<file path="src/rtl/gpio_port_bank.sv">
// NPORTS x 16-bit GPIO bank on the IOR_N/IOW_N strobe bus with its own ack FSM.
// Define GPIO_DEBOUNCE_EN to add a per-port input debouncer of DEB_CYCLES stable cycles.
module gpio_port_bank #(
  parameter int unsigned NPORTS     = 2,
  parameter int unsigned DEB_CYCLES = 16,
  parameter int unsigned ADR_W      = 5
) (
  input  logic                   wb_clk_i,
  input  logic                   wb_rst_n_i,
  input  logic [15:0]            wb_dat_i,
  output logic [15:0]            wb_dat_o,
  input  logic [ADR_W-1:0]       wb_adr_i,
  input  logic                   IOR_N,
  input  logic                   IOW_N,
  input  logic                   CS_N,
  output logic                   wb_ack_o,
  output logic                   irq_o,
  input  logic [NPORTS*16-1:0]   gpio_i,
  output logic [NPORTS*16-1:0]   gpio_o,
  output logic [NPORTS*16-1:0]   gpio_oe_o
);

  if (NPORTS < 1 || NPORTS > 8) begin : g_bad_nports
    $error("gpio_port_bank: NPORTS must be 1..8");
  end
  if ((64'd1 << ADR_W) <= 64'(NPORTS * 4)) begin : g_bad_adr_w
    $error("gpio_port_bank: ADR_W too small for NPORTS");
  end
  if (DEB_CYCLES < 2) begin : g_bad_deb
    $error("gpio_port_bank: DEB_CYCLES must be >= 2");
  end

  typedef enum logic [1:0] {StIdle, StAccess, StHold} state_e;

  state_e                r_state;
  logic                  r_op_wr;
  logic                  r_op_rd;
  logic                  r_ack;
  logic [15:0]           r_dat;
  logic                  r_irq;

  logic [15:0]           r_out  [NPORTS];
  logic [15:0]           r_dir  [NPORTS];
  logic [15:0]           r_stat [NPORTS];
  logic [NPORTS-1:0]     r_irqen;

  logic [NPORTS*16-1:0]  r_sync1;
  logic [NPORTS*16-1:0]  r_sync2;
  logic [NPORTS*16-1:0]  r_cond_d;

  logic [NPORTS*16-1:0]  w_cond;
  logic [NPORTS*16-1:0]  w_rise;
  logic [NPORTS-1:0]     w_stat_any;
  logic [15:0]           w_rd_data;
  logic                  w_wr_en;

  // Input conditioning: two-flop synchroniser, then optional debounce.
  always_ff @(posedge wb_clk_i or negedge wb_rst_n_i) begin
    if (!wb_rst_n_i) begin
      r_sync1  <= '0;
      r_sync2  <= '0;
      r_cond_d <= '0;
    end else begin
      r_sync1  <= gpio_i;
      r_sync2  <= r_sync1;
      r_cond_d <= w_cond;
    end
  end

`ifdef GPIO_DEBOUNCE_EN
  localparam int unsigned CNT_W = $clog2(DEB_CYCLES);
  localparam logic [CNT_W-1:0] DEB_MAX = CNT_W'(DEB_CYCLES - 1);

  logic [CNT_W-1:0]      r_cnt [NPORTS];
  logic [NPORTS*16-1:0]  r_deb;

  // A pending change of sync (sync1 != sync2) restarts the stability count.
  always_ff @(posedge wb_clk_i or negedge wb_rst_n_i) begin
    if (!wb_rst_n_i) begin
      r_deb <= '0;
      for (int p = 0; p < NPORTS; p++) r_cnt[p] <= '0;
    end else begin
      for (int p = 0; p < NPORTS; p++) begin
        if (r_sync1[p*16 +: 16] != r_sync2[p*16 +: 16]) begin
          r_cnt[p] <= '0;
        end else if (r_sync2[p*16 +: 16] != r_deb[p*16 +: 16]) begin
          if (r_cnt[p] == DEB_MAX) begin
            r_deb[p*16 +: 16] <= r_sync2[p*16 +: 16];
            r_cnt[p]          <= '0;
          end else begin
            r_cnt[p] <= r_cnt[p] + 1'b1;
          end
        end else begin
          r_cnt[p] <= '0;
        end
      end
    end
  end

  assign w_cond = r_deb;
`else
  assign w_cond = r_sync2;
`endif

  assign w_rise  = w_cond & ~r_cond_d;
  assign w_wr_en = (r_state == StAccess) && r_op_wr;

  always_comb begin
    w_rd_data = '0;
    for (int p = 0; p < NPORTS; p++) begin
      if (wb_adr_i == ADR_W'(4 * p))     w_rd_data = r_out[p];
      if (wb_adr_i == ADR_W'(4 * p + 1)) w_rd_data = r_dir[p];
      if (wb_adr_i == ADR_W'(4 * p + 2)) w_rd_data = w_cond[p*16 +: 16];
      if (wb_adr_i == ADR_W'(4 * p + 3)) w_rd_data = r_stat[p];
    end
    if (wb_adr_i == ADR_W'(4 * NPORTS)) w_rd_data = 16'(r_irqen);
  end

  always_comb begin
    w_stat_any = '0;
    gpio_o     = '0;
    gpio_oe_o  = '0;
    for (int p = 0; p < NPORTS; p++) begin
      w_stat_any[p]         = |r_stat[p];
      gpio_o[p*16 +: 16]    = r_out[p];
      gpio_oe_o[p*16 +: 16] = r_dir[p];
    end
  end

  // Access handshake: one operation per strobe assertion, ack held until release.
  always_ff @(posedge wb_clk_i or negedge wb_rst_n_i) begin
    if (!wb_rst_n_i) begin
      r_state <= StIdle;
      r_op_wr <= 1'b0;
      r_op_rd <= 1'b0;
      r_ack   <= 1'b0;
      r_dat   <= '0;
    end else begin
      case (r_state)
        StIdle: begin
          r_ack <= 1'b0;
          if (!CS_N && (!IOR_N || !IOW_N)) begin
            r_state <= StAccess;
            r_op_wr <= !IOW_N;
            r_op_rd <= !IOR_N;
          end
        end
        StAccess: begin
          r_state <= StHold;
          r_ack   <= 1'b1;
          if (r_op_wr) begin
            if (r_op_rd) r_dat <= '0;
          end else if (r_op_rd) begin
            r_dat <= w_rd_data;
          end
        end
        StHold: begin
          if (CS_N || (IOR_N && IOW_N)) begin
            r_state <= StIdle;
            r_ack   <= 1'b0;
          end
        end
        default: begin
          r_state <= StIdle;
          r_ack   <= 1'b0;
        end
      endcase
    end
  end

  // Register file; an edge set on the same cycle as a W1C wins.
  always_ff @(posedge wb_clk_i or negedge wb_rst_n_i) begin
    if (!wb_rst_n_i) begin
      r_irqen <= '0;
      r_irq   <= 1'b0;
      for (int p = 0; p < NPORTS; p++) begin
        r_out[p]  <= '0;
        r_dir[p]  <= '0;
        r_stat[p] <= '0;
      end
    end else begin
      for (int p = 0; p < NPORTS; p++) begin
        if (w_wr_en && wb_adr_i == ADR_W'(4 * p))     r_out[p] <= wb_dat_i;
        if (w_wr_en && wb_adr_i == ADR_W'(4 * p + 1)) r_dir[p] <= wb_dat_i;
        if (w_wr_en && wb_adr_i == ADR_W'(4 * p + 3)) begin
          r_stat[p] <= (r_stat[p] & ~wb_dat_i) | w_rise[p*16 +: 16];
        end else begin
          r_stat[p] <= r_stat[p] | w_rise[p*16 +: 16];
        end
      end
      if (w_wr_en && wb_adr_i == ADR_W'(4 * NPORTS)) r_irqen <= wb_dat_i[NPORTS-1:0];
      r_irq <= |(r_irqen & w_stat_any);
    end
  end

  assign wb_ack_o = r_ack;
  assign wb_dat_o = r_dat;
  assign irq_o    = r_irq;

endmodule

</file>
<file path="config.mk">
export PLATFORM = asap7
export DESIGN_NAME = gpio_port_bank
export DESIGN_NICKNAME = d
export VERILOG_FILES = /design/src/rtl/gpio_port_bank.sv
export SDC_FILE = /design/constraint.sdc
export NUM_CORES = 1
export LEC_CHECK = 0
export BUFFER_PORTS_ARGS = -buffer_cell BUFx2_ASAP7_75t_R
export CAP_MARGIN = 10
export CORE_MARGIN = 1
export CORE_UTILIZATION = 50
export CORNER = TC
export CTS_CLUSTER_SIZE = 12
export DETAILED_ROUTE_END_ITERATION = 6
export GPL_ROUTABILITY_DRIVEN = 0
export PLACE_DENSITY_LB_ADDON = 0.05
export SLEW_MARGIN = 20
export SYNTH_ARGS = -nofsm -noshare
export SYNTH_HDL_FRONTEND = slang
export SYNTH_SLANG_ARGS = --single-unit
</file>
<file path="constraint.sdc">
# times in ps, capacitances in fF
create_clock -name wb_clk_i -period 240 [get_ports wb_clk_i]
set_input_delay 36 -clock wb_clk_i [delete_from_list [all_inputs] [get_ports wb_clk_i]]
set_output_delay 36 -clock wb_clk_i [all_outputs]
set_load 2 [all_outputs]
</file>
==> results of run 1 <==
[tightest hold or removal path: stages]
cell,delay (ps)
BUFx2,15
BUFx2,17
BUFx2,17
BUFx2,17
BUFx2,18
[path summary, 6_finish.rpt]
kind | slack, ps | to | cells past startpoint | from
max | -16 | gpio_oe_o[9]$_DFFE_PN0P_ | 7 | r_state[1]$_DFFE_PN0P_
min | 7 | r_sync1[23]$_DFF_PN0_ | 5 | gpio_i[23]
max reg2reg | -16 | gpio_oe_o[9]$_DFFE_PN0P_ | 7 | r_state[1]$_DFFE_PN0P_
min reg2reg | 43 | r_sync2[18]$_DFF_PN0_ | 1 | r_sync1[18]$_DFF_PN0_
max in group asynchronous | 70 | gpio_oe_o[25]$_DFFE_PN0P_ | 7 | wb_rst_n_i
min in group asynchronous | 17 | gpio_o[3]$_DFFE_PN0P_ | 6 | wb_rst_n_i
[Yosys cell counts, drive strengths merged]
cell type | number | share of area (%)
DFFASRHQN | 216 | 62
NOR2 | 40 | 2.8
OA22 | 28 | 3.1
OAI22 | 20 | 2.2
AO21 | 83 | 5.5
OA211 | 2 | 0.18
OR5 | 9 | 0.80
OA21 | 23 | 1.8
AOI21 | 2 | 0.18
OR3 | 7 | 0.47
OA222 | 13 | 1.7
AOI211 | 1 | 0.13
OAI21 | 32 | 2.8
AND4 | 15 | 1.2
AND3 | 7 | 0.47
OR4 | 8 | 0.66
BUF | 32 | 2.6
OR2 | 14 | 1.0
AO221 | 2 | 0.22
INV | 189 | 6.3
AND5 | 5 | 0.45
AND2 | 18 | 1.2
TIEHI | 1 | 0.033
NAND2 | 23 | 1.5
[sequential cells by signal, summed over array words and instances, names as in the netlist, 2 cells and up]
name,cells
r_cond_d,32
r_sync2,32
r_stat,32
gpio_o,32
r_sync1,32
gpio_oe_o,32
wb_dat_o,16
r_irqen,2
r_state,2
[power groups by stage]
stage	Combinational, mW	Clock (mW)	Sequential, mW
2_1_floorplan	0.310	0	1.15
3_3_place_gp	0.492	0	1.17
3_5_place_dp	0.498	0	1.17
4_1_cts	0.715	0.941	1.12
5_1_grt	0.825	0.975	1.12
6_report	0.790	0.936	1.12
[stage by stage]
stage	hold slack [ps]	std cells	setup WS [ps]	instance area (sq um)
floorplan	14.8	1005	-22.0	141
global placement	41.4	1281	-33.3	157
detailed placement	41.5	1281	-35.6	157
CTS	0.112	1619	-17.1	187
global route	1.63	1658	-18.1	192
finish	6.69	1658	-15.6	192
[what timing repair did]
action                                 CTS  global route
gates resized for setup                 31            65
gates cloned                             4             5
setup endpoints to repair              156           168
pin swaps                               17            12
setup buffers                           79            21
endpoints found under the hold margin  351            22
hold buffers                           210            13
[area by class of cell]
cell class	instances	share of cell area, %
Sequential cell	216	42.7
Inverter	189	4.35
Clock buffer	44	3.64
Timing Repair Buffer	517	22.3
Multi-Input combinational cell	355	20.1
Tap cell	118	1.79
Tie cell	216	4.92
Clock inverter	3	0.258
[cells by family (layout without fill, tap and decap cells)]
| family | after synthesis | count (layout) | synth area share (%) |
|---|---|---|---|
| flip-flops | 216 | 216 | 62.5 |
| AO/OA/AOI/OAI | 206 | 206 | 18.0 |
| other | 1 | 216 | 0.0334 |
| AND/OR/NAND/NOR | 146 | 149 | 10.6 |
| buffers and inverters | 221 | 753 | 8.92 |
[metal layers]
metal	vias up	global-route usage, %	routed length, um
M7	-	0	0
M2	5721	29.6	1120
M6	0	0	0
M5	0	2.46	105
M3	830	24.0	1660
M4	108	2.50	453
M1	3816	-	-
==> results.md, run 1 <==
- Worst Path Max Fanout: 12
- Final Util: 74.6%
- Pwr per Cell Area: 14800 nW/um^2
- Slowest-stage cell, CP: DFFASRHQNx1
- Core area: ~260 sq um
- Sw Ratio: around 29%
- ANT nets after route: 0
- Fin. max-slew vios: 0
- Final Hold Vio Count: 0
- Register area: 81.9 sq um
- Final WL: 3340 um
- Outcome: finished with violations
- Worst skew pair latency: 101 ps
- Clk pin slew, worst setup/hold paths: between 15 and 20 ps
- Initial drt markers: ~310
- Worst setup EP type: flop
- Commonest non-fill, non-tap cells in the layout: BUFx2 (308), DFFASRHQNx1 (216), TIEHIx1 (216)
- Arrival time worst endpoint: 346 ps
- Most frequent cell on the critical path: BUFx6f
- Period utilisation layout: 106%
- Register area share after synthesis: 62.5%
- # fillers: 1297
- Failing checks: setup timing
- Total of max-cap violations: 0
- Setup Viol. Count Final: 94
- Cell variety after synth: 32
- RSZ-0062 raised after global routing: true
- Port buffer count: 139
- Share of cells above drive strength 1: between 40% and 50%
- Die Y: roughly 18 um
- # IOs: 140
- Hold/Removal Path Class: in2reg
- Mapped Avg Cell Area: 0.166 sq um
- CTS tree: done
- Fin nets: 1579
- Vias: 10500
- Final setup TNS: -711 ps
- Starting Density: slightly above 50%
- Cell area after synthesis: roughly 130 sq um
- Clock share of power: 32.9%
- Number of vias per cell: 6.32
- CTS Root Cell: BUFx4
- Sw power: 0.816 mW
- Yosys reg bits: about 220
- GRT overflow: 0
- Global-route wire length before repair: approximately 5000 um
- Startpoint types: flop
- Footprint of the multi-input gates: 38.5 sq um
- First-pass iteration count of the detailed router: 4
- Layout area overhead: 46.5%
- HPWL Detailed: 2150 um
- Top delay family on crit path: simple AND/OR/NAND/NOR gates
- Total CTS buffers: 26
- Pin count of the biggest net entering global routing: 58
- Vias in the first global route: 9349
- Combinational power share: 27.8%
- Setup slack after layout: -15.6 ps
- Slew headroom: 44.5%
- Most common cell after layout, fill and taps aside: BUFx2
- CTS Sinks: 216
- VDD IR max: ~9700 uV
- Worst setup path class: reg2reg
- Bufs and invs on worst path: 3
- Die Span X: 18.2 um
- Die area: around 330 sq um
- Final setup skew: ~9 ps
- Leakage power: 161 nW
- Detailed-route wire length per cell: 2.02 um
- Gr usage total: 11.9%
- Post-Synthesis Cells: 790
- CP required: 330 ps
- Critical Path, Cell by Cell: INVx1 > OR3x2 > BUFx6f > NOR2x2 > BUFx6f > NOR2x1 > AO21x1
- Number of remaining DRC errors: 0
- Final Power: approximately 2.8 mW
- Sequential share of power: 39.3%
- # rows: 59
- Internal power: 2.03 mW
- ANT cells: 0
- Clock Tree Buf Depth: 3
- Worst-Margin Slew: 177 ps
- H-tree levels: 1
- F_max: approximately 3900 MHz
- Max stage delay on crit path: 67 ps
- Synth Warn #: 1
- Final min period: 256 ps
Power figures use the tool's default switching activity.
==> inputs of run 2 (changes only) <==
PLACE_DENSITY = 0.76   (was unset)
PLACE_DENSITY_LB_ADDON = unset   (was 0.05)
==> run 2 against run 1 <==
The flow still finishes with violations (setup timing). Sequential cell count did not move. Utilization decreased by 1.5 points. Total power down 1.1%. Hold slack lost 3.8 ps. Final cell count down 2.5%. Clock power is essentially flat. Combinational power fell by 3.9%. Largest power group unchanged. Highest routed layer is now M6.
==> results.md, run 2 (same netlist as run 1, synthesis figures left out) <==
- Outcome: finished with violations
- Failing checks: setup timing
- Share of cells above drive strength 1: 42.8% (-1.9 points)
- Most frequent cell on the critical path: BUFx6f
- ANT cells: 0 (unchanged)
- F_max: 4060 MHz (+3.8%)
- CTS Sinks: 216 (unchanged)
- Vias in the first global route: 9262 (-0.93%)
- Die area: 331 sq um (unchanged)
- Leakage power: 156 nW (-3.5%)
- Number of vias per cell: 6.31 (about the same)
- Final setup skew: 6.95 ps (-1.81 ps)
- # fillers: 1247 (-3.9%)
- WHS: 2.90 ps (-3.79 ps)
- Final Util: 73.1% (-1.5 points)
- Global-route wire length before repair: 4790 um (-3.2%)
- Total CTS buffers: 26 (unchanged)
- Period utilisation layout: 103% (-3.9 points)
- Core area: 257 sq um (unchanged)
- First-pass iteration count of the detailed router: 4 (unchanged)
- Gr usage total: 11.5% (-0.40 points)
- Final Hold Vio Count: 0 (unchanged)
- Clock share of power: 33.4% (+0.5 points)
- Die Span X: 18.2 um (unchanged)
- Die Y: 18.2 um (unchanged)
- Arrival time worst endpoint: 334 ps (-12 ps)
- Starting Density: 50.9% (unchanged)
- Initial drt markers: 268 (-12%)
- Setup slack after layout: -6.14 ps (+9.45 ps)
- RSZ-0062 raised after global routing: true
- CTS tree: done
- GRT M4 Usage: 3.29% (+0.79 points)
- Startpoint types: flop
- GRT overflow: 0 (unchanged)
- Final WL: 3240 um (-3.2%)
- Commonest non-fill, non-tap cells in the layout: BUFx2 (292), DFFASRHQNx1 (216), TIEHIx1 (216)
- Port buffer count: 139 (unchanged)
- Combinational power share: 27.0% (-0.8 points)
- GRT busiest layer: M2
- Sequential share of power: 39.6% (+0.3 points)
- VDD IR max: 10600 uV (+9.6%)
- Bufs and invs on worst path: 3 (unchanged)
- HPWL Detailed: 2110 um (-1.8%)
- Clk pin slew, worst setup/hold paths: 16 ps (about the same)
- Critical Path, Cell by Cell: INVx1 > OR3x1 > BUFx6f > NOR2x2 > BUFx6f > NOR2x1 > AO21x1
- Clock Tree Buf Depth: 3 (unchanged)
- CTS Root Cell: BUFx4
- Pin count of the biggest net entering global routing: 50 (-14%)
- Most common cell after layout, fill and taps aside: BUFx2
- Slowest-stage cell, CP: DFFASRHQNx1
- Sw Ratio: 28.4% (-0.25 points)
- Worst setup path class: reg2reg
- Worst-Margin Slew: 54.0 ps (-123 ps)
- Worst skew pair latency: 98 ps (-3 ps)
- Hold/Removal Path Class: in2reg
- Pwr per Cell Area: 15000 nW/um^2 (+0.93%)
- # IOs: 140 (unchanged)
- Fin nets: 1536 (-2.7%)
- ANT nets after route: 0 (unchanged)
- Worst setup EP type: flop
- Internal power: 2.01 mW (-0.73%)
- Top delay family on crit path: simple AND/OR/NAND/NOR gates
- Vias: 10200 (-2.6%)
- H-tree levels: 1 (unchanged)
- Slew headroom: 83.1% (+39 points)
- Fin. max-slew vios: 0 (unchanged)
- Setup Viol. Count Final: 36 (-62%)
- M3 Use GR: 24.0% (about the same)
- Total of max-cap violations: 0 (unchanged)
- Layout area overhead: 43.5%
- Sw power: 0.800 mW (-1.9%)
- Number of remaining DRC errors: 0 (unchanged)
- Max stage delay on crit path: 60 ps (-7 ps)
- Final min period: 246 ps (-9.45 ps)
- # rows: 59 (unchanged)
- Worst Path Max Fanout: 7 (-5)
- M2 Use GR: 26.2% (-3.4 points)
- CP required: 328 ps (-3 ps)
- Detailed-route wire length per cell: 2.00 um (-0.65%)
[run 2: what timing repair did]
item,in CTS,in global routing
gates resized for setup,23,47
cloned,3,4
pin swaps,2,5
setup buffers,60,30
hold buffers,188,0
endpoints found under the hold margin,291,0
endpoints found under the setup margin,159,122
[run 2: final cells by class]
| class | instances | area (sq um) | share of cell area, % |
|---|---|---|---|
| Sequential cell | 216 | 81.9 | 43.5 |
| Timing Repair Buffer | 475 | 39.6 | 21.1 |
| Multi-Input combinational cell | 354 | 38.1 | 20.2 |
| Tie cell | 216 | 9.45 | 5.02 |
| Inverter | 189 | 8.35 | 4.44 |
| Clock buffer | 48 | 7.30 | 3.88 |
| Tap cell | 118 | 3.44 | 1.83 |
[run 2: power groups by stage]
stage / clock [mW] / combinational [mW] / sequential [mW]
3_5_place_dp: 0 / 0.502 / 1.17
3_3_place_gp: 0 / 0.495 / 1.17
6_report: 0.939 / 0.759 / 1.12
5_1_grt: 0.975 / 0.792 / 1.12
2_1_floorplan: 0 / 0.310 / 1.15
4_1_cts: 0.940 / 0.679 / 1.12
[run 2: worst min-delay path, delay by kind of cell]
family / cells / cell delay, ps
AO/OA/AOI/OAI: 1 / 10
buffers and inverters: 3 / 45
AND/OR/NAND/NOR: 2 / 24
[run 2: stage by stage]
stage	TNS, ps	worst slack [ps]	area (sq um)	power, mW	cells
after floorplan	-494	-22.0	141	1.46	1005
after global placement	-1560	-26.6	157	1.66	1283
after detailed placement	-1721	-27.0	157	1.67	1283
after CTS	-25.2	-9.93	184	2.74	1580
after global routing	-510	-12.1	188	2.89	1616
final	-109	-6.14	188	2.81	1616
[run 2: per-layer routing]
layer  wire length, um  part of all wire [%]
M7                   0                     0
M6                   3                 0.093
M5                 120                   3.7
M4                 509                    16
M3                1610                    50
M2                 991                    31
[run 2: final timing paths]
check | from | to | slack (ps) | depth (start not counted)
min in group asynchronous | wb_rst_n_i | r_sync2[2]$_DFF_PN0_ | 5 | 5
setup reg to reg | r_state[1]$_DFFE_PN0P_ | gpio_oe_o[12]$_DFFE_PN0P_ | -6 | 7
max in group asynchronous | wb_rst_n_i | gpio_oe_o[23]$_DFFE_PN0P_ | 133 | 7
hold / removal | CS_N | r_state[1]$_DFFE_PN0P_ | 3 | 6
hold reg to reg | r_sync1[13]$_DFF_PN0_ | r_sync2[13]$_DFF_PN0_ | 42 | 1
setup / recovery | r_state[1]$_DFFE_PN0P_ | gpio_oe_o[12]$_DFFE_PN0P_ | -6 | 7
==> inputs of run 3 (changes only) <==
PLACE_DENSITY = 0.73   (was 0.76)
clock period = 300 ps   (was 240 ps; I/O delays follow)
==> run 3 against run 2 <==
The flow now finishes without violations. Clock skew grew 1.1 ps. Non-clock buffer count decreased by 125. Utilization shrank 5.6 points. Critical path depth did not move. Setup slack improved by 15 ps. First-iteration DRC count fell by 4.1%. Via count is 6.5% lower. Sequential cell count is the same. Sequential share of layout area is 3.6 points higher. Clock power shrank 28%. Combinational power fell by 44%. Clock-buffer cell count down 7. Critical path type unchanged.
==> results.md, run 3 (same netlist as run 1, synthesis figures left out) <==
- Outcome: finished, final reports clean
- Setup Viol. Count Final: 0 (-100%)
- First-pass iteration count of the detailed router: 4 (unchanged)
- Global-route wire length before repair: 4540 um (-5.3%)
- CTS Sinks: 216 (unchanged)
- Die Y: 18.2 um (unchanged)
- CTS Root Cell: BUFx4
- # rows: 59 (unchanged)
- Commonest non-fill, non-tap cells in the layout: BUFx2 (327), DFFASRHQNx1 (216), TIEHIx1 (216)
- Layout area overhead: 32.5%
- Cts repair resizes: 0 (-100%)
- Hold Path Stages: 5 (-1)
- CP required: 387 ps (+59 ps)
- H-tree levels: 1 (unchanged)
- Worst-Margin Slew: 80.9 ps (+26.8 ps)
- RSZ-0062 raised after global routing: false
- Final WL: 2970 um (-8.3%)
- Initial drt markers: 257 (-4.1%)
- Fin. max-slew vios: 0 (unchanged)
- Critical Path Source: r_state[1]$_DFFE_PN0P_
- Port buffer count: 139 (unchanged)
- Startpoint types: flop
- HPWL Detailed: 2060 um (-2.5%)
- Final Hold Vio Count: 0 (unchanged)
- Number of vias per cell: 6.42 (+1.8%)
- Worst reg2reg startpoint: r_state[1]$_DFFE_PN0P_
- Die Span X: 18.2 um (unchanged)
- GRT overflow: 0 (unchanged)
- Total CTS buffers: 25 (-3.8%)
- Number of remaining DRC errors: 0 (unchanged)
- Clk pin slew, worst setup/hold paths: 16 ps (about the same)
- R2R depth: 7 (unchanged)
- ANT cells: 0 (unchanged)
- Leakage power: 127 nW (-18%)
- Fin nets: 1408 (-8.3%)
- Vias in the first global route: 8697 (-6.1%)
- VDD IR max: 6420 uV (-39%)
- Period utilisation layout: 96.9% (-5.7 points)
- Worst Path Max Fanout: 26 (+19)
- Clock Tree Buf Depth: 3 (unchanged)
- Fin area: 174 sq um (-7.7%)
- Slew headroom: 74.7% (-8.4 points)
- Total of max-cap violations: 0 (unchanged)
- Starting Density: 50.9% (unchanged)
- WHS: 3.25 ps (+0.343 ps)
- Final setup TNS: 0 ps (+109 ps)
- Arrival time worst endpoint: 378 ps (+44 ps)
- Pin count of the biggest net entering global routing: 56 (+12%)
- Reg2Reg Capture Point: gpio_oe_o[2]$_DFFE_PN0P_
- Hold/Removal Path Class: in2reg
- Die area: 331 sq um (unchanged)
- Pwr per Cell Area: 11700 nW/um^2 (-22%)
- Share of cells above drive strength 1: 36.7% (-6.1 points)
- # IOs: 140 (unchanged)
- Gr usage total: 10.9% (-0.61 points)
- Final setup skew: 8.05 ps (+1.09 ps)
- Reg-to-reg slack, setup: 9 ps (+15 ps)
- F_max: 3440 MHz (-15%)
- Vias: 9533 (-6.5%)
- Detailed-route wire length per cell: 2.00 um (-0.15%)
- Worst skew pair latency: 98 ps (about the same)
- Worst setup EP type: flop
- Core area: 257 sq um (unchanged)
- Worst setup path class: reg2reg
- Final min period: 291 ps (+44.5 ps)
- Setup crit end: gpio_oe_o[2]$_DFFE_PN0P_
- ANT nets after route: 0 (unchanged)
- Placed Instance Area: 154 sq um (-2.1%)
- CTS tree: done
- Most common cell after layout, fill and taps aside: BUFx2
## run 3: cell count changes in the layout (fill, tap and decap cells not counted), sizes merged
cell,change
INV,+2
NOR2,-2
BUF,-132
## run 3: worst max-delay path: stages (launching register included)
cell and delay, ps:
DFFASRHQNx1 70, INVx1 23, OR3x1 44, BUFx3 38, NOR2x2 17, BUFx6f 32
NOR2x1 17, AO21x1 24
## run 3: timing repair
item                                    in CTS  in global routing
hold endpoints to repair                   187                  7
endpoints found under the setup margin       0                  0
setup buffers                                0                  0
hold buffers                               174                  7
## run 3: where the power goes
| group | internal, mW | switching [mW] | leakage, nW |
|---|---|---|---|
| clock network | 0.388 | 0.290 | 8.43 |
| logic | 0.208 | 0.218 | 79.3 |
| registers | 0.832 | 0.0900 | 39.7 |
| total | 1.43 | 0.598 | 127 |
## run 3: worst min-delay path by stage
stage / from / to / slack [ps]
after global routing: wb_dat_i[2] / gpio_oe_o[18]$_DFFE_PN0P_ / 0.2
after floorplan: wb_rst_n_i / gpio_o[0]$_DFFE_PN0P_ / 24
after CTS: wb_dat_i[6] / gpio_oe_o[22]$_DFFE_PN0P_ / 0.4
after global placement: r_sync1[10]$_DFF_PN0_ / r_sync2[10]$_DFF_PN0_ / 47
final: IOW_N / r_state[1]$_DFFE_PN0P_ / 3
after detailed placement: r_sync1[8]$_DFF_PN0_ / r_sync2[8]$_DFF_PN0_ / 47
## run 3: cell type report
type	instances	area, sq um
tap	118	3.44
clock inverter	2	0.190
multi-input combinational	352	37.4
sequential	216	81.9
tie	216	9.45
clock buffer	41	6.20
inverter	189	8.31
fill	1345	83.5
timing repair buffer	350	26.8
## run 3: per-layer routing
layer | global-route usage, % | part of all wire (%) | routed length (um)
M7 | 0 | 0 | 0
M6 | 0 | 0 | 0
M5 | 2.74 | 3.9 | 116
M4 | 2.52 | 13 | 396
M3 | 21.8 | 48 | 1440
M2 | 26.5 | 34 | 1020
## run 3: metrics by stage
step                      total power [mW]  utilization, %  worst slack (ps)  cells
after CTS                             2.02            67.1              18.8   1475
after global routing                  2.09            67.5              2.71   1484
after floorplan                       1.16               -              31.8   1005
after global placement                1.31            59.7              17.3   1258
final                                 2.03            67.5              9.31   1484
after detailed placement              1.32            59.7              12.9   1258
